[config.mk]
export PLATFORM = asap7
export DESIGN_NAME = uart_tx_feeder
export DESIGN_NICKNAME = d
export VERILOG_FILES = /design/src/rtl/uart_tx_feeder.sv
export SDC_FILE = /design/constraint.sdc
export NUM_CORES = 1
export LEC_CHECK = 0
export BUFFER_PORTS_ARGS = -buffer_cell BUFx3_ASAP7_75t_R
export CORE_MARGIN = 1.2
export CORE_UTILIZATION = 36
export CORNER = BC
export CTS_CLUSTER_SIZE = 20
export DETAILED_ROUTE_END_ITERATION = 8
export HOLD_SLACK_MARGIN = 12.0
export PLACE_DENSITY_LB_ADDON = 0.2
export SLEW_MARGIN = 20
export SYNTH_ARGS = -nofsm -noshare
export SYNTH_HDL_FRONTEND = slang
export SYNTH_SLANG_ARGS = --single-unit
[constraint.sdc]
# times in ps, capacitances in fF
create_clock -name clk -period 325 [get_ports clk]
set_input_delay 32.5 -clock clk [delete_from_list [all_inputs] [get_ports clk]]
set_output_delay 32.5 -clock clk [all_outputs]
set_load 1 [all_outputs]
[src/rtl/uart_tx_feeder.sv]
// uart_tx_feeder: circular byte FIFO that paces bytes into uart_tx.
// Bytes arrive over valid/ready. Each byte is presented on tx_data/tx_enable
// until uart_tx reports tx_done, then a short idle gap follows.
module uart_tx_feeder #(
  parameter int DATA_W     = 8,
  parameter int DEPTH      = 16,
  parameter int GAP_CYCLES = 2
) (
  input  logic                       clk,
  input  logic                       rst,
  input  logic [DATA_W-1:0]          in_data,
  input  logic                       in_valid,
  output logic                       in_ready,
  input  logic                       flush,
  output logic [DATA_W-1:0]          tx_data,
  output logic                       tx_enable,
  input  logic                       tx_active,
  input  logic                       tx_done,
  output logic [$clog2(DEPTH):0]     level,
  output logic                       busy
);

  localparam int AW = $clog2(DEPTH);
  localparam int LW = AW + 1;
  localparam int GW = $clog2(GAP_CYCLES + 1);

  typedef enum logic [1:0] {IDLE, LOAD, SEND, GAP} state_t;

  state_t              state, state_nxt;
  logic [DATA_W-1:0]   mem [DEPTH];
  logic [AW-1:0]       wr_ptr, rd_ptr;
  logic [GW-1:0]       gap_cnt;
  logic                done_q;
  logic                pending;   // tx_data holds a byte whose slot is still counted in level
  logic                done_rise;
  logic                wr_en;
  logic                pop;
  logic                gap_done;
  logic [LW-1:0]       level_nxt;

  assign done_rise = tx_done && !done_q;
  // flush drops any byte offered in the same cycle
  assign wr_en     = in_valid && in_ready && !flush;
  // a flush during SEND clears pending, so the later done_rise cannot pop
  // a byte written after the flush
  assign pop       = (state == SEND) && done_rise && pending && !flush;
  assign gap_done  = (gap_cnt == GW'(GAP_CYCLES - 1));
  assign level_nxt = flush ? '0 : (level + LW'(wr_en) - LW'(pop));

  assign tx_enable = (state == SEND);
  assign busy      = (state != IDLE) || (level != '0);

  // FIFO storage; no reset needed, occupancy is tracked by level
  always_ff @(posedge clk) begin
    if (wr_en) mem[wr_ptr] <= in_data;
  end

  // pointers, occupancy, edge detect, output byte and gap counter
  always_ff @(posedge clk or posedge rst) begin
    if (rst) begin
      wr_ptr   <= '0;
      rd_ptr   <= '0;
      level    <= '0;
      in_ready <= 1'b1;
      done_q   <= 1'b0;
      tx_data  <= '0;
      pending  <= 1'b0;
      gap_cnt  <= '0;
    end else begin
      done_q   <= tx_done;
      level    <= level_nxt;
      in_ready <= (level_nxt != LW'(DEPTH));
      if (wr_en) wr_ptr <= wr_ptr + 1'b1;
      if (flush)    rd_ptr <= wr_ptr;
      else if (pop) rd_ptr <= rd_ptr + 1'b1;
      if (state == LOAD && !flush) tx_data <= mem[rd_ptr];
      if (flush)                              pending <= 1'b0;
      else if (state == LOAD)                 pending <= 1'b1;
      else if (state == SEND && done_rise)    pending <= 1'b0;
      if (state == SEND && done_rise)         gap_cnt <= '0;
      else if (state == GAP && !gap_done)     gap_cnt <= gap_cnt + 1'b1;
    end
  end

  // state register
  always_ff @(posedge clk or posedge rst) begin
    if (rst) state <= IDLE;
    else     state <= state_nxt;
  end

  // next-state logic
  always_comb begin
    state_nxt = state;
    case (state)
      IDLE: if (level != '0 && !flush) state_nxt = LOAD;
      LOAD: state_nxt = flush ? IDLE : SEND;
      SEND: if (done_rise) state_nxt = GAP;
      GAP:  if (gap_done && !tx_active) state_nxt = IDLE;
      default: state_nxt = IDLE;
    endcase
  end

endmodule

==> impl_results.html, run 1 <==
<table>
<tr><th>Metric</th><th>Value</th></tr>
<tr><th colspan="2">GRT</th></tr>
<tr><td>Maximum number of pins on one net before global-route repair</td><td>69</td></tr>
<tr><td>Vias in the first global route</td><td>6280</td></tr>
<tr><td>Congestion Overflow GR</td><td>0</td></tr>
<tr><td>First-pass GRT wire length</td><td>3440 um</td></tr>
<tr><td>Global-route total usage across every layer</td><td>0.0711</td></tr>
<tr><th colspan="2">Critical path</th></tr>
<tr><td>Slack of the worst reg-to-reg path</td><td>between 50 and 60 ps</td></tr>
<tr><td>Worst setup path startpoint</td><td>done_q</td></tr>
<tr><td>Kind of critical path</td><td>reg2reg</td></tr>
<tr><td>Critical Path AT</td><td>334 ps</td></tr>
<tr><td>Reg-to-Reg End</td><td>in_ready</td></tr>
<tr><td>Termination of the worst setup path</td><td>in_ready</td></tr>
<tr><td>Startpoint type of the worst setup path</td><td>flip-flop</td></tr>
<tr><td>Critical register-to-register path startpoint</td><td>done_q</td></tr>
<tr><td>Critical Path Fanout Max</td><td>5</td></tr>
<tr><td>Number of cells on the worst reg-to-reg path</td><td>10</td></tr>
<tr><td>Required time of the worst setup path</td><td>384 ps</td></tr>
<tr><td>Crit path capture type</td><td>flip-flop</td></tr>
<tr><th colspan="2">Synthesis</th></tr>
<tr><td>Most common flop cell mapped by yosys</td><td>DFFHQNx1_ASAP7_75t_R</td></tr>
<tr><td>Synth top area share</td><td>0.345</td></tr>
<tr><td>Register bit total from synthesis</td><td>between 150 and 200</td></tr>
<tr><td>Synthesized netlist cell count</td><td>800</td></tr>
<tr><td>Warnings, synthesis</td><td>1</td></tr>
<tr><td>Synth area leader</td><td>DFFHQNx1_ASAP7_75t_R</td></tr>
<tr><td>Post-Synthesis Mean Instance Area</td><td>0.135 um2</td></tr>
<tr><td>Post-synth ARST share</td><td>0.179</td></tr>
<tr><td>Dominant cells by area after synthesis</td><td>DFFHQNx1_ASAP7_75t_R 35%, AO21x1_ASAP7_75t_R 12%, DFFASRHQNx1_ASAP7_75t_R 9.8%</td></tr>
<tr><td>Distinct cell type count of the synthesized netlist</td><td>37</td></tr>
<tr><td>Post-synthesis sequential area ratio</td><td>0.443</td></tr>
<tr><td>Mapped cell area</td><td>around 110 um2</td></tr>
<tr><th colspan="2">Detailed routing</th></tr>
<tr><td>Initial DRC count</td><td>around 200</td></tr>
<tr><td>Wire length on M3</td><td>between 1000 and 1500 um</td></tr>
<tr><td>WL M4</td><td>roughly 180 um</td></tr>
<tr><td># DRC</td><td>0</td></tr>
<tr><td>Routed len/inst</td><td>2.29 um</td></tr>
<tr><td>Ratio of routed vias to standard cells</td><td>between 7 and 8</td></tr>
<tr><td>DR pass1 iterations</td><td>5</td></tr>
<tr><td>Routed wire length</td><td>2260 um</td></tr>
<tr><td>Number of nets with antenna violations after routing</td><td>0</td></tr>
<tr><td>Post-route M2 wirelength</td><td>988 um</td></tr>
<tr><td>Number of vias in the routed layout</td><td>approximately 7000</td></tr>
<tr><th colspan="2">STA</th></tr>
<tr><td>Final-report setup violation count</td><td>0</td></tr>
<tr><td>Number of endpoints with negative hold slack in the final report</td><td>0</td></tr>
<tr><td>Unrepaired setup endpoints after global routing</td><td>no</td></tr>
<tr><td>Slew @ Worst Pin</td><td>183 ps</td></tr>
<tr><td>Max-slew violations</td><td>0</td></tr>
<tr><td>Final sum of negative setup slack</td><td>0 ps</td></tr>
<tr><td>Remaining max-slew budget at the tightest pin</td><td>0.427</td></tr>
<tr><td>Highest achievable clock rate</td><td>approximately 3600 MHz</td></tr>
<tr><td>Period Utilization, post-route</td><td>0.846</td></tr>
<tr><td>Worst Clk Skew</td><td>5.49 ps</td></tr>
<tr><td>Shortest clock period the worst path allows after layout</td><td>275 ps</td></tr>
<tr><td>PnR worst setup slack</td><td>roughly 50 ps</td></tr>
<tr><td>Hold Slack</td><td>15.2 ps</td></tr>
<tr><th colspan="2">Placement</th></tr>
<tr><td>Input/output buffers</td><td>29</td></tr>
<tr><td>Minimum setup slack after placement</td><td>36.5 ps</td></tr>
<tr><td>Global placer's final weighted congestion</td><td>about 0.54</td></tr>
<tr><td>Post-detailed-placement half-perimeter wirelength</td><td>1400 um</td></tr>
<tr><th colspan="2">Run</th></tr>
<tr><td>Total of max-cap violations</td><td>0</td></tr>
<tr><th colspan="2">Floorplanning</th></tr>
<tr><td>Horizontal die dimension</td><td>19.7 um</td></tr>
<tr><td>Starting density of the core</td><td>0.368</td></tr>
<tr><td>Y dimension of the die</td><td>19.7 um</td></tr>
<tr><td>Full die area</td><td>389 um2</td></tr>
<tr><td>Number of rows in the core area</td><td>63</td></tr>
<tr><td>Placeable core region</td><td>294 um2</td></tr>
<tr><td>Boundary pin count</td><td>30</td></tr>
<tr><th colspan="2">Layout</th></tr>
<tr><td>Area growth from synthesis to final layout</td><td>9.30%</td></tr>
<tr><td>Count of antenna diodes in the layout</td><td>0</td></tr>
<tr><td>Final net count</td><td>864</td></tr>
<tr><td>Final core utilization</td><td>0.402</td></tr>
<tr><td>Share of post-route cells with drive strength above 1</td><td>0.304</td></tr>
<tr><th colspan="2">Pwr</th></tr>
<tr><td>Worst ir drop on vdd</td><td>7.01 mV</td></tr>
<tr><td>Pwr Density</td><td>32100 nW/um2</td></tr>
<tr><td>Total power draw</td><td>between 3000 and 4000 uW</td></tr>
<tr><td>Leak</td><td>0.0684 uW</td></tr>
<tr><th colspan="2">Min path</th></tr>
<tr><td>Min-Delay Path Class</td><td>in2async</td></tr>
<tr><th colspan="2">Clock tree</th></tr>
<tr><td>Number of sinks handled by clock tree synthesis</td><td>about 160</td></tr>
<tr><td>Number of H-tree levels</td><td>4</td></tr>
<tr><td>Clock latency on the worst-skew pair</td><td>65 ps</td></tr>
<tr><td>Clock-pin transition on the worst setup and hold timing paths</td><td>13 ps</td></tr>
<tr><td>Root buf cell</td><td>BUFx4_ASAP7_75t_R</td></tr>
<tr><td>TritonCTS buffer count</td><td>17</td></tr>
<tr><td>CTS tree</td><td>built</td></tr>
<tr><td>Max Root-Sink Buffers</td><td>2</td></tr>
<tr><th colspan="2">Run status</th></tr>
<tr><td>Run status</td><td>completed</td></tr>
</table>
-- metrics by stage --
step / cell area (um2) / instances
floorplan: 109 / 827
global placement: 110 / 925
detailed placement: 110 / 925
CTS: 118 / 988
global route: 118 / 988
finish: 118 / 988
-- worst min-delay path by stage --
stage	from	end	slack [ps]	cells past startpoint
after floorplan	tx_done	done_q	23	0
after global routing	in_data[7]	mem[7][7]	13	4
after CTS	in_data[7]	mem[7][7]	13	4
after global placement	tx_done	done_q	33	1
final	rst	done_q	15	2
after detailed placement	tx_done	done_q	33	1
-- cell usage after synthesis (15+ instances only) --
| cell | number |
|---|---|
| AO21x1_ASAP7_75t_R | 154 |
| DFFHQNx1_ASAP7_75t_R | 128 |
| NOR2x1_ASAP7_75t_R | 102 |
| AND2x2_ASAP7_75t_R | 80 |
| OA21x2_ASAP7_75t_R | 58 |
| NAND2x1_ASAP7_75t_R | 57 |
| BUFx2_ASAP7_75t_R | 32 |
| INVx1_ASAP7_75t_R | 31 |
| AO221x1_ASAP7_75t_R | 29 |
| DFFASRHQNx1_ASAP7_75t_R | 28 |
| BUFx3_ASAP7_75t_R | 16 |
| OR3x1_ASAP7_75t_R | 15 |
-- kinds of logic (layout without fill, tap and decap cells) --
kind of cell               after synthesis  count (layout)  share of synthesized area
AOI/OAI and AO/OA                      250             250                      0.229
other                                    1              28                   0.000405
and+or+nand+nor                        286             286                      0.242
adders and majority gates                1               1                    0.00189
xor gates and xnor gates                 7               7                     0.0104
DFF                                    156             156                      0.443
buffers and inverters                   99             134                     0.0721
-- per-layer routing --
layer  up-vias  part of all wire  global-route usage
M1        2758                 -                   -
M2        3920              0.44               0.179
M3         327              0.47               0.136
M4          20             0.080              0.0173
M5           0             0.014              0.0142
M6           0                 0                   0
M7           -                 0                   0
-- cells in the final DEF (no fill, tap or decap), types with 2 or more instances in the layout --
cell                     netlist  final
INVx5_ASAP7_75t_R              0      6
OA21x2_ASAP7_75t_R            58     58
AND3x1_ASAP7_75t_R             7      7
XNOR2x2_ASAP7_75t_R            6      6
AND2x2_ASAP7_75t_R            80     80
BUFx10_ASAP7_75t_R             0     16
BUFx12_ASAP7_75t_R             0      3
OR2x2_ASAP7_75t_R              2      2
AO221x1_ASAP7_75t_R           29     29
NOR3x2_ASAP7_75t_R             2      2
AO32x1_ASAP7_75t_R             2      2
AND4x1_ASAP7_75t_R             4      4
INVx3_ASAP7_75t_R              2      3
OAI21x1_ASAP7_75t_R            3      3
NOR2x2_ASAP7_75t_R             3      3
DFFASRHQNx1_ASAP7_75t_R       28     28
OR3x1_ASAP7_75t_R             15     15
DFFHQNx1_ASAP7_75t_R         128    128
AO21x1_ASAP7_75t_R           154    154
BUFx4f_ASAP7_75t_R             6      2
BUFx2_ASAP7_75t_R             32     32
BUFx3_ASAP7_75t_R             16     37
NOR2x1_ASAP7_75t_R           102    102
AO222x2_ASAP7_75t_R            2      2
OR4x1_ASAP7_75t_R              8      8
NAND2x1_ASAP7_75t_R           57     57
TIEHIx1_ASAP7_75t_R            1     28
INVx1_ASAP7_75t_R             31     30
-- cell type report --
| type | count | area, um2 |
|---|---|---|
| timing repair buffer | 69 | 5.64 |
| sequential | 156 | 47.9 |
| inverter | 33 | 1.52 |
| multi-input combinational | 544 | 52.3 |
| clock inverter | 8 | 1.04 |
| tap | 126 | 3.67 |
| tie | 28 | 1.22 |
| clock buffer | 24 | 4.81 |
| fill | 1454 | 176 |
-- sequential cells by signal, indices dropped and copies added, names as in the netlist --
signal and cells:
done_q 1, rd_ptr 4, tx_data 8, in_ready 1
gap_cnt 2, state 2, pending 1, level 5
mem 128, wr_ptr 4
-- report_power, final --
part	switching, uW	internal, uW	leakage (uW)
Combinational	610	840	0.0416
Clock	311	431	0.00522
Sequential	260	1340	0.0216
Total	1180	2610	0.0684
-- worst max-delay path, cell delays in order, from the launching register on --
cell and delay, ps:
DFFASRHQNx1_ASAP7_75t_R 39, AND2x2_ASAP7_75t_R 19, AND5x2_ASAP7_75t_R 31, XOR2x2_ASAP7_75t_R 29
NOR2x1_ASAP7_75t_R 11, FAx1_ASAP7_75t_R 37, XNOR2x2_ASAP7_75t_R 32, XNOR2x2_ASAP7_75t_R 22
OA21x2_ASAP7_75t_R 17, OAI21x1_ASAP7_75t_R 8, OR4x1_ASAP7_75t_R 26
-- timing repair --
item / 4_1_cts / 5_1_grt
endpoints found under the hold margin: 140 / 0
resized for setup: 0 / 0
setup endpoints to repair: 0 / 0
setup buffers: 0 / 0
hold buffers: 31 / 0
Note: power is estimated with default switching activity, not from simulation.
==> run 2, diff against run 1 <==
--- a/config.mk
+++ b/config.mk
@@ -5,6 +5,7 @@
 export SDC_FILE = /design/constraint.sdc
 export NUM_CORES = 1
 export LEC_CHECK = 0
+export ABC_AREA = 1
 export BUFFER_PORTS_ARGS = -buffer_cell BUFx3_ASAP7_75t_R
 export CORE_MARGIN = 1.2
 export CORE_UTILIZATION = 36
==> constraint.sdc (replaced) <==
# times in ps, capacitances in fF
create_clock -name clk -period 280 [get_ports clk]
set_input_delay 28 -clock clk [delete_from_list [all_inputs] [get_ports clk]]
set_output_delay 28 -clock clk [all_outputs]
set_load 1 [all_outputs]
==> run 2 against run 1 <==
  * First-iteration DRC count fell by 47%
  * Global-route usage is 0.27 points lower
  * Synthesized cell count grew 18%
  * Wire length up 3.8%
  * Sequential cell count unchanged
  * Final area increased by 13%
  * Critical path depth is 4 higher
  * Critical endpoint unchanged
==> impl_results.html, run 2 <==
<table>
<tr><th>Metric</th><th>Value</th></tr>
<tr><th colspan="2">Run status</th></tr>
<tr><td>Run status</td><td>completed</td></tr>
<tr><th colspan="2">Critical path</th></tr>
<tr><td>Crit-path most repeated cell</td><td>NAND2x1_ASAP7_75t_R</td></tr>
<tr><td>Slack of the worst reg-to-reg path</td><td>10 ps (-40 ps)</td></tr>
<tr><td>Slowest cell on the critical path</td><td>DFFASRHQNx1_ASAP7_75t_R</td></tr>
<tr><td>Required time of the worst setup path</td><td>327 ps (-57 ps)</td></tr>
<tr><td>Crit path capture type</td><td>flip-flop</td></tr>
<tr><td>Highest cell delay on the worst timing path</td><td>53 ps (+14 ps)</td></tr>
<tr><td>Critical Path AT</td><td>317 ps (-18 ps)</td></tr>
<tr><td>Critical Path Fanout Max</td><td>4 (-1)</td></tr>
<tr><td>Startpoint type of the worst setup path</td><td>flip-flop</td></tr>
<tr><td>Kind of critical path</td><td>reg2reg</td></tr>
<tr><td>Cells traversed along the worst timing path</td><td>INVx2 &gt; NOR2x2 &gt; NAND2x1 &gt; OAI21x1 &gt; NAND2x1 &gt; AND2x2 &gt; FAx1 &gt; BUFx3 &gt; NOR2x1 &gt; AOI21x1 &gt; OR2x2 &gt; NAND2x1 &gt; NOR2x1 &gt; NAND2x1</td></tr>
<tr><th colspan="2">Clock tree</th></tr>
<tr><td>Number of H-tree levels</td><td>4 (unchanged)</td></tr>
<tr><td>Clock latency on the worst-skew pair</td><td>65 ps (about the same)</td></tr>
<tr><td>CTS tree</td><td>built</td></tr>
<tr><td>Root buf cell</td><td>BUFx4_ASAP7_75t_R</td></tr>
<tr><td>Number of sinks handled by clock tree synthesis</td><td>156 (unchanged)</td></tr>
<tr><td>Clock-pin transition on the worst setup and hold timing paths</td><td>14 ps (about the same)</td></tr>
<tr><td>Max Root-Sink Buffers</td><td>2 (unchanged)</td></tr>
<tr><td>TritonCTS buffer count</td><td>17 (unchanged)</td></tr>
<tr><th colspan="2">Layout</th></tr>
<tr><td>Area growth from synthesis to final layout</td><td>12.1%</td></tr>
<tr><td>Layout filler cell count</td><td>1648 (+13%)</td></tr>
<tr><td>Biggest regs</td><td>mem x128, tx_data x8, level x5</td></tr>
<tr><td>Share of post-route cells with drive strength above 1</td><td>0.178 (-0.126)</td></tr>
<tr><td>Final core utilization</td><td>0.414 (+0.0117)</td></tr>
<tr><td>Final net count</td><td>1059 (+23%)</td></tr>
<tr><td>Commonest cells after routing, fill and taps aside</td><td>161 x INVx1_ASAP7_75t_R, 144 x NAND2x1_ASAP7_75t_R, 128 x DFFHQNx1_ASAP7_75t_R</td></tr>
<tr><td>Max FFs per register</td><td>128 (unchanged)</td></tr>
<tr><td>Count of antenna diodes in the layout</td><td>0 (unchanged)</td></tr>
<tr><td>Final instance area</td><td>133 um2 (+13%)</td></tr>
<tr><td>Most common cell after layout, fill and taps aside</td><td>INVx1_ASAP7_75t_R</td></tr>
<tr><td>Largest register by flop count</td><td>mem</td></tr>
<tr><th colspan="2">Synthesis</th></tr>
<tr><td>Mapped cell area</td><td>119 um2 (+10%)</td></tr>
<tr><td>Synth top cells by count</td><td>163 x INVx1_ASAP7_75t_R, 144 x NAND2x1_ASAP7_75t_R, 128 x DFFHQNx1_ASAP7_75t_R</td></tr>
<tr><td>Synth area leader</td><td>DFFHQNx1_ASAP7_75t_R</td></tr>
<tr><td>Register bit total from synthesis</td><td>156 (unchanged)</td></tr>
<tr><td>Dominant cells by area after synthesis</td><td>DFFHQNx1_ASAP7_75t_R 31%, NAND2x1_ASAP7_75t_R 11%, DFFASRHQNx1_ASAP7_75t_R 8.9%</td></tr>
<tr><td>Most common flop cell mapped by yosys</td><td>DFFHQNx1_ASAP7_75t_R</td></tr>
<tr><td>Synth top area share</td><td>0.314 (-0.0314)</td></tr>
<tr><td>Warnings, synthesis</td><td>1 (unchanged)</td></tr>
<tr><td>Dominant cell by count in the synthesized netlist</td><td>INVx1_ASAP7_75t_R</td></tr>
<tr><td>Distinct cell type count of the synthesized netlist</td><td>31 (-16%)</td></tr>
<tr><td>Synthesized netlist cell count</td><td>946 (+18%)</td></tr>
<tr><td>Post-synth ARST share</td><td>0.179 (unchanged)</td></tr>
<tr><td>Post-Synthesis Mean Instance Area</td><td>0.126 um2 (-7.0%)</td></tr>
<tr><td>Post-synthesis sequential area ratio</td><td>0.403 (-0.0403)</td></tr>
<tr><th colspan="2">Pwr</th></tr>
<tr><td>Cell internal power dissipation</td><td>2740 uW (+5.2%)</td></tr>
<tr><td>Clock group share of total power</td><td>0.193 (-0.003)</td></tr>
<tr><td>Total power draw</td><td>4400 uW (+16%)</td></tr>
<tr><td>Sw frac</td><td>0.377 (+0.0651)</td></tr>
<tr><td>Leak</td><td>0.0763 uW (+11%)</td></tr>
<tr><td>Sequential cell fraction of total power</td><td>0.377 (-0.045)</td></tr>
<tr><td>Pwr Density</td><td>33000 nW/um2 (+2.9%)</td></tr>
<tr><td>Reported net switching power</td><td>1660 uW (+40%)</td></tr>
<tr><td>Worst ir drop on vdd</td><td>7.18 mV (+2.4%)</td></tr>
<tr><td>Share of power burned in combinational logic</td><td>0.430 (+0.048)</td></tr>
<tr><th colspan="2">Floorplanning</th></tr>
<tr><td>Boundary pin count</td><td>30 (unchanged)</td></tr>
<tr><td>Y dimension of the die</td><td>20.6 um (+4.3%)</td></tr>
<tr><td>Starting density of the core</td><td>0.369 (+0.00112)</td></tr>
<tr><td>Horizontal die dimension</td><td>20.6 um (+4.3%)</td></tr>
<tr><td>Full die area</td><td>423 um2 (+8.8%)</td></tr>
<tr><td>Number of rows in the core area</td><td>66 (+4.8%)</td></tr>
<tr><td>Placeable core region</td><td>322 um2 (+9.7%)</td></tr>
<tr><th colspan="2">Placement</th></tr>
<tr><td>Input/output buffers</td><td>29 (unchanged)</td></tr>
<tr><td>Global placer's final weighted congestion</td><td>0.539 (+0.22%)</td></tr>
<tr><td>Post-detailed-placement half-perimeter wirelength</td><td>1620 um (+16%)</td></tr>
<tr><td>Placed standard-cell area</td><td>123 um2 (+12%)</td></tr>
<tr><th colspan="2">Detailed routing</th></tr>
<tr><td>DR pass1 iterations</td><td>3 (-2)</td></tr>
<tr><td>Routed len/inst</td><td>1.98 um (-14%)</td></tr>
<tr><td># DRC</td><td>0 (unchanged)</td></tr>
<tr><td>Ratio of routed vias to standard cells</td><td>6.35 (-11%)</td></tr>
<tr><td>Initial DRC count</td><td>107 (-47%)</td></tr>
<tr><td>Routed wire length</td><td>2350 um (+3.8%)</td></tr>
<tr><td>Number of vias in the routed layout</td><td>7542 (+7.4%)</td></tr>
<tr><td>Number of nets with antenna violations after routing</td><td>0 (unchanged)</td></tr>
<tr><th colspan="2">STA</th></tr>
<tr><td>Shortest clock period the worst path allows after layout</td><td>270 ps (-5.49 ps)</td></tr>
<tr><td>Max-slew violations</td><td>0 (unchanged)</td></tr>
<tr><td>Final-report setup violation count</td><td>0 (unchanged)</td></tr>
<tr><td>Worst Clk Skew</td><td>4.53 ps (-0.962 ps)</td></tr>
<tr><td>Slew @ Worst Pin</td><td>157 ps (-26.7 ps)</td></tr>
<tr><td>Number of endpoints with negative hold slack in the final report</td><td>0 (unchanged)</td></tr>
<tr><td>Period Utilization, post-route</td><td>0.963 (+0.116)</td></tr>
<tr><td>Final sum of negative setup slack</td><td>0 ps (unchanged)</td></tr>
<tr><td>Remaining max-slew budget at the tightest pin</td><td>0.511 (+0.0836)</td></tr>
<tr><td>Highest achievable clock rate</td><td>3710 MHz (+2.0%)</td></tr>
<tr><th colspan="2">Run</th></tr>
<tr><td>Total of max-cap violations</td><td>0 (unchanged)</td></tr>
<tr><th colspan="2">GRT</th></tr>
<tr><td>Maximum number of pins on one net before global-route repair</td><td>22 (-68%)</td></tr>
<tr><td>First-pass GRT wire length</td><td>3660 um (+6.5%)</td></tr>
<tr><td>Congestion Overflow GR</td><td>0 (unchanged)</td></tr>
<tr><td>Vias in the first global route</td><td>6823 (+8.6%)</td></tr>
<tr><td>Global-route total usage across every layer</td><td>0.0684 (-0.00266)</td></tr>
<tr><th colspan="2">Min path</th></tr>
<tr><td>Min-Delay Path Class</td><td>in2reg</td></tr>
</table>
run 2: timing repair:
item,4_1_cts,5_1_grt
endpoints found under the setup margin,0,1
hold buffers,46,1
setup buffers,0,4
gates resized for setup,0,1
endpoints found under the hold margin,44,1
run 2: logic make-up (layout without fill, tap and decap cells):
family / after synthesis / in the layout / share of synthesized area
adders and majority gates: 1 / 1 / 0.00172
and+or+nand+nor: 289 / 289 / 0.231
AOI/OAI and AO/OA: 275 / 275 / 0.249
buffers and inverters: 216 / 298 / 0.104
other: 1 / 28 / 0.000368
xor gates and xnor gates: 8 / 8 / 0.0108
DFF: 156 / 156 / 0.403
run 2: metrics by stage:
stage,cells,worst slack (ps),hold WS [ps]
floorplan,973,3.15,18.0
global placement,1106,10.0,29.0
detailed placement,1106,6.28,29.1
CTS,1182,1.80,12.2
global route,1187,-0.483,12.2
finish,1187,10.5,14.5
run 2: worst paths after layout:
check,depth (start not counted),from,endpoint
worst max-delay path,14,state[0],in_ready
worst max register to register,14,state[0],in_ready
min in group asynchronous,6,rst,in_ready
max in group asynchronous,7,rst,tx_data[0]
worst min register to register,2,mem[2][4],mem[2][4]
worst min-delay path,5,in_data[7],mem[15][7]
run 2: power by group through the flow:
stage               combinational, uW  clock, uW  sequential, uW
finish                           1890        851            1660
global placement                 1840          0            1690
floorplan                        1630          0            1670
global route                     2000        886            1680
detailed placement               1840          0            1690
CTS                              1890        864            1660
run 2: metal layers:
metal	routed length [um]	track usage
M2	1120	0.174
M3	1090	0.129
M4	89	0.0129
M5	52	0.0173
M6	0	0
M7	0	0
run 2: layout make-up:
cell class	instances	area (um2)	area share
flip-flops and latches	156	47.9	0.359
tie cells	28	1.22	0.00918
well taps	132	3.85	0.0289
multi-input cells	573	58.6	0.439
clock inverters	8	1.44	0.0108
inverters	166	7.38	0.0553
clock buffers	22	4.67	0.0350
repair buffers	102	8.30	0.0622
run 2: critical path: cells and delay by family, from the launching register on:
family                   cells  cell delay (ps)
AO/OA/AOI/OAI                2               19
adder cells (fa/ha/maj)      1               19
buffers and inverters        2               41
flip-flops                   1               53
AND/OR/NAND/NOR              9              119
==> run 3, diff against run 2 <==
--- a/config.mk
+++ b/config.mk
@@ -14,6 +14,7 @@
 export DETAILED_ROUTE_END_ITERATION = 8
 export HOLD_SLACK_MARGIN = 12.0
 export PLACE_DENSITY_LB_ADDON = 0.2
+export RECOVER_POWER = 25
 export SLEW_MARGIN = 20
 export SYNTH_ARGS = -nofsm -noshare
 export SYNTH_HDL_FRONTEND = slang
==> run 3 against run 2 <==
  * Cell count unchanged
  * Final area about the same
  * Register-to-register slack hardly changed
  * Via count hardly changed
  * Clock power about the same
  * First-iteration DRC count did not move
  * Sequential share of layout area hardly changed
  * Critical path type unchanged
  * Critical endpoint unchanged
  * Largest power group unchanged
==> impl_results.html, run 3 (same netlist as run 2, synthesis figures left out) <==
<table>
<tr><th>Metric</th><th>Value</th></tr>
<tr><th colspan="2">GRT</th></tr>
<tr><td>Vias in the first global route</td><td>6823 (unchanged)</td></tr>
<tr><td>Congestion Overflow GR</td><td>0 (unchanged)</td></tr>
<tr><td>Maximum number of pins on one net before global-route repair</td><td>22 (unchanged)</td></tr>
<tr><td>Global-route total usage across every layer</td><td>0.0684 (unchanged)</td></tr>
<tr><td>First-pass GRT wire length</td><td>3660 um (unchanged)</td></tr>
<tr><th colspan="2">STA</th></tr>
<tr><td>Worst Clk Skew</td><td>4.53 ps (unchanged)</td></tr>
<tr><td>Highest achievable clock rate</td><td>3710 MHz (about the same)</td></tr>
<tr><td>Final-report setup violation count</td><td>0 (unchanged)</td></tr>
<tr><td>Slew @ Worst Pin</td><td>157 ps (unchanged)</td></tr>
<tr><td>Shortest clock period the worst path allows after layout</td><td>270 ps (+0.137 ps)</td></tr>
<tr><td>Number of endpoints with negative hold slack in the final report</td><td>0 (unchanged)</td></tr>
<tr><td>Max-slew violations</td><td>0 (unchanged)</td></tr>
<tr><td>Period Utilization, post-route</td><td>0.963 (about the same)</td></tr>
<tr><td>PnR worst setup slack</td><td>10.4 ps (-0.136 ps)</td></tr>
<tr><td>Remaining max-slew budget at the tightest pin</td><td>0.511 (unchanged)</td></tr>
<tr><td>Final sum of negative setup slack</td><td>0 ps (unchanged)</td></tr>
<tr><td>Hold Slack</td><td>14.5 ps (unchanged)</td></tr>
<tr><th colspan="2">Pwr</th></tr>
<tr><td>Pwr Density</td><td>33000 nW/um2 (about the same)</td></tr>
<tr><td>Cell internal power dissipation</td><td>2740 uW (about the same)</td></tr>
<tr><td>Sequential cell fraction of total power</td><td>0.377 (about the same)</td></tr>
<tr><td>Worst ir drop on vdd</td><td>7.18 mV (about the same)</td></tr>
<tr><td>Reported net switching power</td><td>1660 uW (unchanged)</td></tr>
<tr><td>Total power draw</td><td>4400 uW (about the same)</td></tr>
<tr><td>Sw frac</td><td>0.377 (about the same)</td></tr>
<tr><td>Share of power burned in combinational logic</td><td>0.430 (about the same)</td></tr>
<tr><td>Clock group share of total power</td><td>0.193 (about the same)</td></tr>
<tr><td>Leak</td><td>0.0762 uW (about the same)</td></tr>
<tr><th colspan="2">Clock tree</th></tr>
<tr><td>CTS tree</td><td>built</td></tr>
<tr><td>TritonCTS buffer count</td><td>17 (unchanged)</td></tr>
<tr><td>Clock-pin transition on the worst setup and hold timing paths</td><td>14 ps (about the same)</td></tr>
<tr><td>Root buf cell</td><td>BUFx4_ASAP7_75t_R</td></tr>
<tr><td>Clock latency on the worst-skew pair</td><td>65 ps (about the same)</td></tr>
<tr><td>Number of sinks handled by clock tree synthesis</td><td>156 (unchanged)</td></tr>
<tr><td>Max Root-Sink Buffers</td><td>2 (unchanged)</td></tr>
<tr><td>Number of H-tree levels</td><td>4 (unchanged)</td></tr>
<tr><th colspan="2">Critical path</th></tr>
<tr><td>Highest cell delay on the worst timing path</td><td>53 ps (about the same)</td></tr>
<tr><td>Number of cells on the worst reg-to-reg path</td><td>14 (unchanged)</td></tr>
<tr><td>Required time of the worst setup path</td><td>327 ps (about the same)</td></tr>
<tr><td>Crit-path most repeated cell</td><td>NAND2x1_ASAP7_75t_R</td></tr>
<tr><td>Critical Path AT</td><td>317 ps (about the same)</td></tr>
<tr><td>Crit path capture type</td><td>flip-flop</td></tr>
<tr><td>Critical Path Fanout Max</td><td>4 (unchanged)</td></tr>
<tr><td>Kind of critical path</td><td>reg2reg</td></tr>
<tr><td>Slowest cell on the critical path</td><td>DFFASRHQNx1_ASAP7_75t_R</td></tr>
<tr><td>Startpoint type of the worst setup path</td><td>flip-flop</td></tr>
<tr><td>Cells traversed along the worst timing path</td><td>INVx2 &gt; NOR2x2 &gt; NAND2x1 &gt; OAI21x1 &gt; NAND2x1 &gt; AND2x2 &gt; FAx1 &gt; BUFx3 &gt; NOR2x1 &gt; AOI21x1 &gt; OR2x2 &gt; NAND2x1 &gt; NOR2x1 &gt; NAND2x1</td></tr>
<tr><th colspan="2">Floorplanning</th></tr>
<tr><td>Number of rows in the core area</td><td>66 (unchanged)</td></tr>
<tr><td>Full die area</td><td>423 um2 (unchanged)</td></tr>
<tr><td>Horizontal die dimension</td><td>20.6 um (unchanged)</td></tr>
<tr><td>Y dimension of the die</td><td>20.6 um (unchanged)</td></tr>
<tr><td>Placeable core region</td><td>322 um2 (unchanged)</td></tr>
<tr><td>Starting density of the core</td><td>0.369 (unchanged)</td></tr>
<tr><td>Boundary pin count</td><td>30 (unchanged)</td></tr>
<tr><th colspan="2">Run status</th></tr>
<tr><td>Run status</td><td>completed</td></tr>
<tr><th colspan="2">Placement</th></tr>
<tr><td>Minimum setup slack after placement</td><td>6.28 ps (unchanged)</td></tr>
<tr><td>Global placer's final weighted congestion</td><td>0.539 (unchanged)</td></tr>
<tr><td>Placed standard-cell area</td><td>123 um2 (unchanged)</td></tr>
<tr><td>Post-detailed-placement half-perimeter wirelength</td><td>1620 um (unchanged)</td></tr>
<tr><td>Input/output buffers</td><td>29 (unchanged)</td></tr>
<tr><th colspan="2">Layout</th></tr>
<tr><td>Final net count</td><td>1059 (unchanged)</td></tr>
<tr><td>Commonest cells after routing, fill and taps aside</td><td>161 x INVx1_ASAP7_75t_R, 144 x NAND2x1_ASAP7_75t_R, 128 x DFFHQNx1_ASAP7_75t_R</td></tr>
<tr><td>Share of post-route cells with drive strength above 1</td><td>0.178 (unchanged)</td></tr>
<tr><td>Sequential cell area</td><td>47.9 um2 (unchanged)</td></tr>
<tr><td>Biggest regs</td><td>mem x128, tx_data x8, level x5</td></tr>
<tr><td>Count of antenna diodes in the layout</td><td>0 (unchanged)</td></tr>
<tr><td>Max FFs per register</td><td>128 (unchanged)</td></tr>
<tr><td>Final instance area</td><td>133 um2 (about the same)</td></tr>
<tr><td>Area growth from synthesis to final layout</td><td>12.1% (about the same)</td></tr>
<tr><td>Largest register by flop count</td><td>mem</td></tr>
<tr><td>Layout filler cell count</td><td>1650 (+0.12%)</td></tr>
<tr><td>Multi-input gate area in the final layout</td><td>58.6 um2 (unchanged)</td></tr>
<tr><td>Most common cell after layout, fill and taps aside</td><td>INVx1_ASAP7_75t_R</td></tr>
<tr><th colspan="2">Detailed routing</th></tr>
<tr><td>Initial DRC count</td><td>107 (unchanged)</td></tr>
<tr><td>DR pass1 iterations</td><td>3 (unchanged)</td></tr>
<tr><td>Routed len/inst</td><td>1.98 um (unchanged)</td></tr>
<tr><td>Number of vias in the routed layout</td><td>7541 (-0.013%)</td></tr>
<tr><td># DRC</td><td>0 (unchanged)</td></tr>
<tr><td>Number of nets with antenna violations after routing</td><td>0 (unchanged)</td></tr>
<tr><td>Routed wire length</td><td>2350 um (unchanged)</td></tr>
<tr><td>Ratio of routed vias to standard cells</td><td>6.35 (about the same)</td></tr>
<tr><th colspan="2">Run</th></tr>
<tr><td>Total of max-cap violations</td><td>0 (unchanged)</td></tr>
<tr><th colspan="2">Min path</th></tr>
<tr><td>Number of cells on the worst hold path</td><td>5 (unchanged)</td></tr>
<tr><td>Min-Delay Path Class</td><td>in2reg</td></tr>
</table>
## run 3: changes by cell type in the layout (fill, tap and decap cells not counted)
| cell | change |
|---|---|
| BUFx3_ASAP7_75t_R | -3 |
| BUFx2_ASAP7_75t_R | +3 |
## run 3: power groups by stage
stage | clock, uW | combinational [uW] | sequential [uW]
2_1_floorplan | 0 | 1630 | 1670
3_3_place_gp | 0 | 1840 | 1690
3_5_place_dp | 0 | 1840 | 1690
4_1_cts | 864 | 1890 | 1660
5_1_grt | 886 | 2000 | 1680
6_report | 851 | 1890 | 1660
## run 3: layout make-up
cell class	instances	share of cell area
Clock inverter	8	0.0108
Tap cell	132	0.0289
Inverter	166	0.0553
Timing Repair Buffer	102	0.0619
Clock buffer	22	0.0350
Multi-Input combinational cell	573	0.439
Sequential cell	156	0.360
Tie cell	28	0.00918
## run 3: worst paths after layout
check / to / from / slack (ps)
max: in_ready / state[0] / 10
min: mem[15][7] / in_data[7] / 15
max reg2reg: in_ready / state[0] / 10
min reg2reg: mem[2][4] / mem[2][4] / 44
max in group asynchronous: tx_data[0] / rst / 210
min in group asynchronous: in_ready / rst / 17
## run 3: routing by layer
metal	routed length, um	GRT usage	vias to the layer above
M1	-	-	3118
M5	52	0.0173	0
M2	1120	0.174	4171
M7	0	0	-
M6	0	0	0
M3	1090	0.129	206
M4	89	0.0129	46
## run 3: what timing repair did
item                                   4_1_cts  5_1_grt
endpoints found under the hold margin       44        1
setup buffers                                0        4
resized for setup                            0        1
setup endpoints to repair                    0        1
hold buffers                                46        1
## run 3: through the flow
| stage | util | std cells |
|---|---|---|
| global placement | 0.383 | 1106 |
| CTS | 0.412 | 1182 |
| finish | 0.414 | 1187 |
| detailed placement | 0.383 | 1106 |
| floorplan | - | 973 |
| global route | 0.414 | 1187 |
## run 3: critical path, delay by kind of cell, from the launching register on
kind	cells	cell delay, ps
and+or+nand+nor	9	119
DFF	1	53
buffers and inverters	2	41
adders and majority gates	1	19
AOI/OAI and AO/OA	2	19
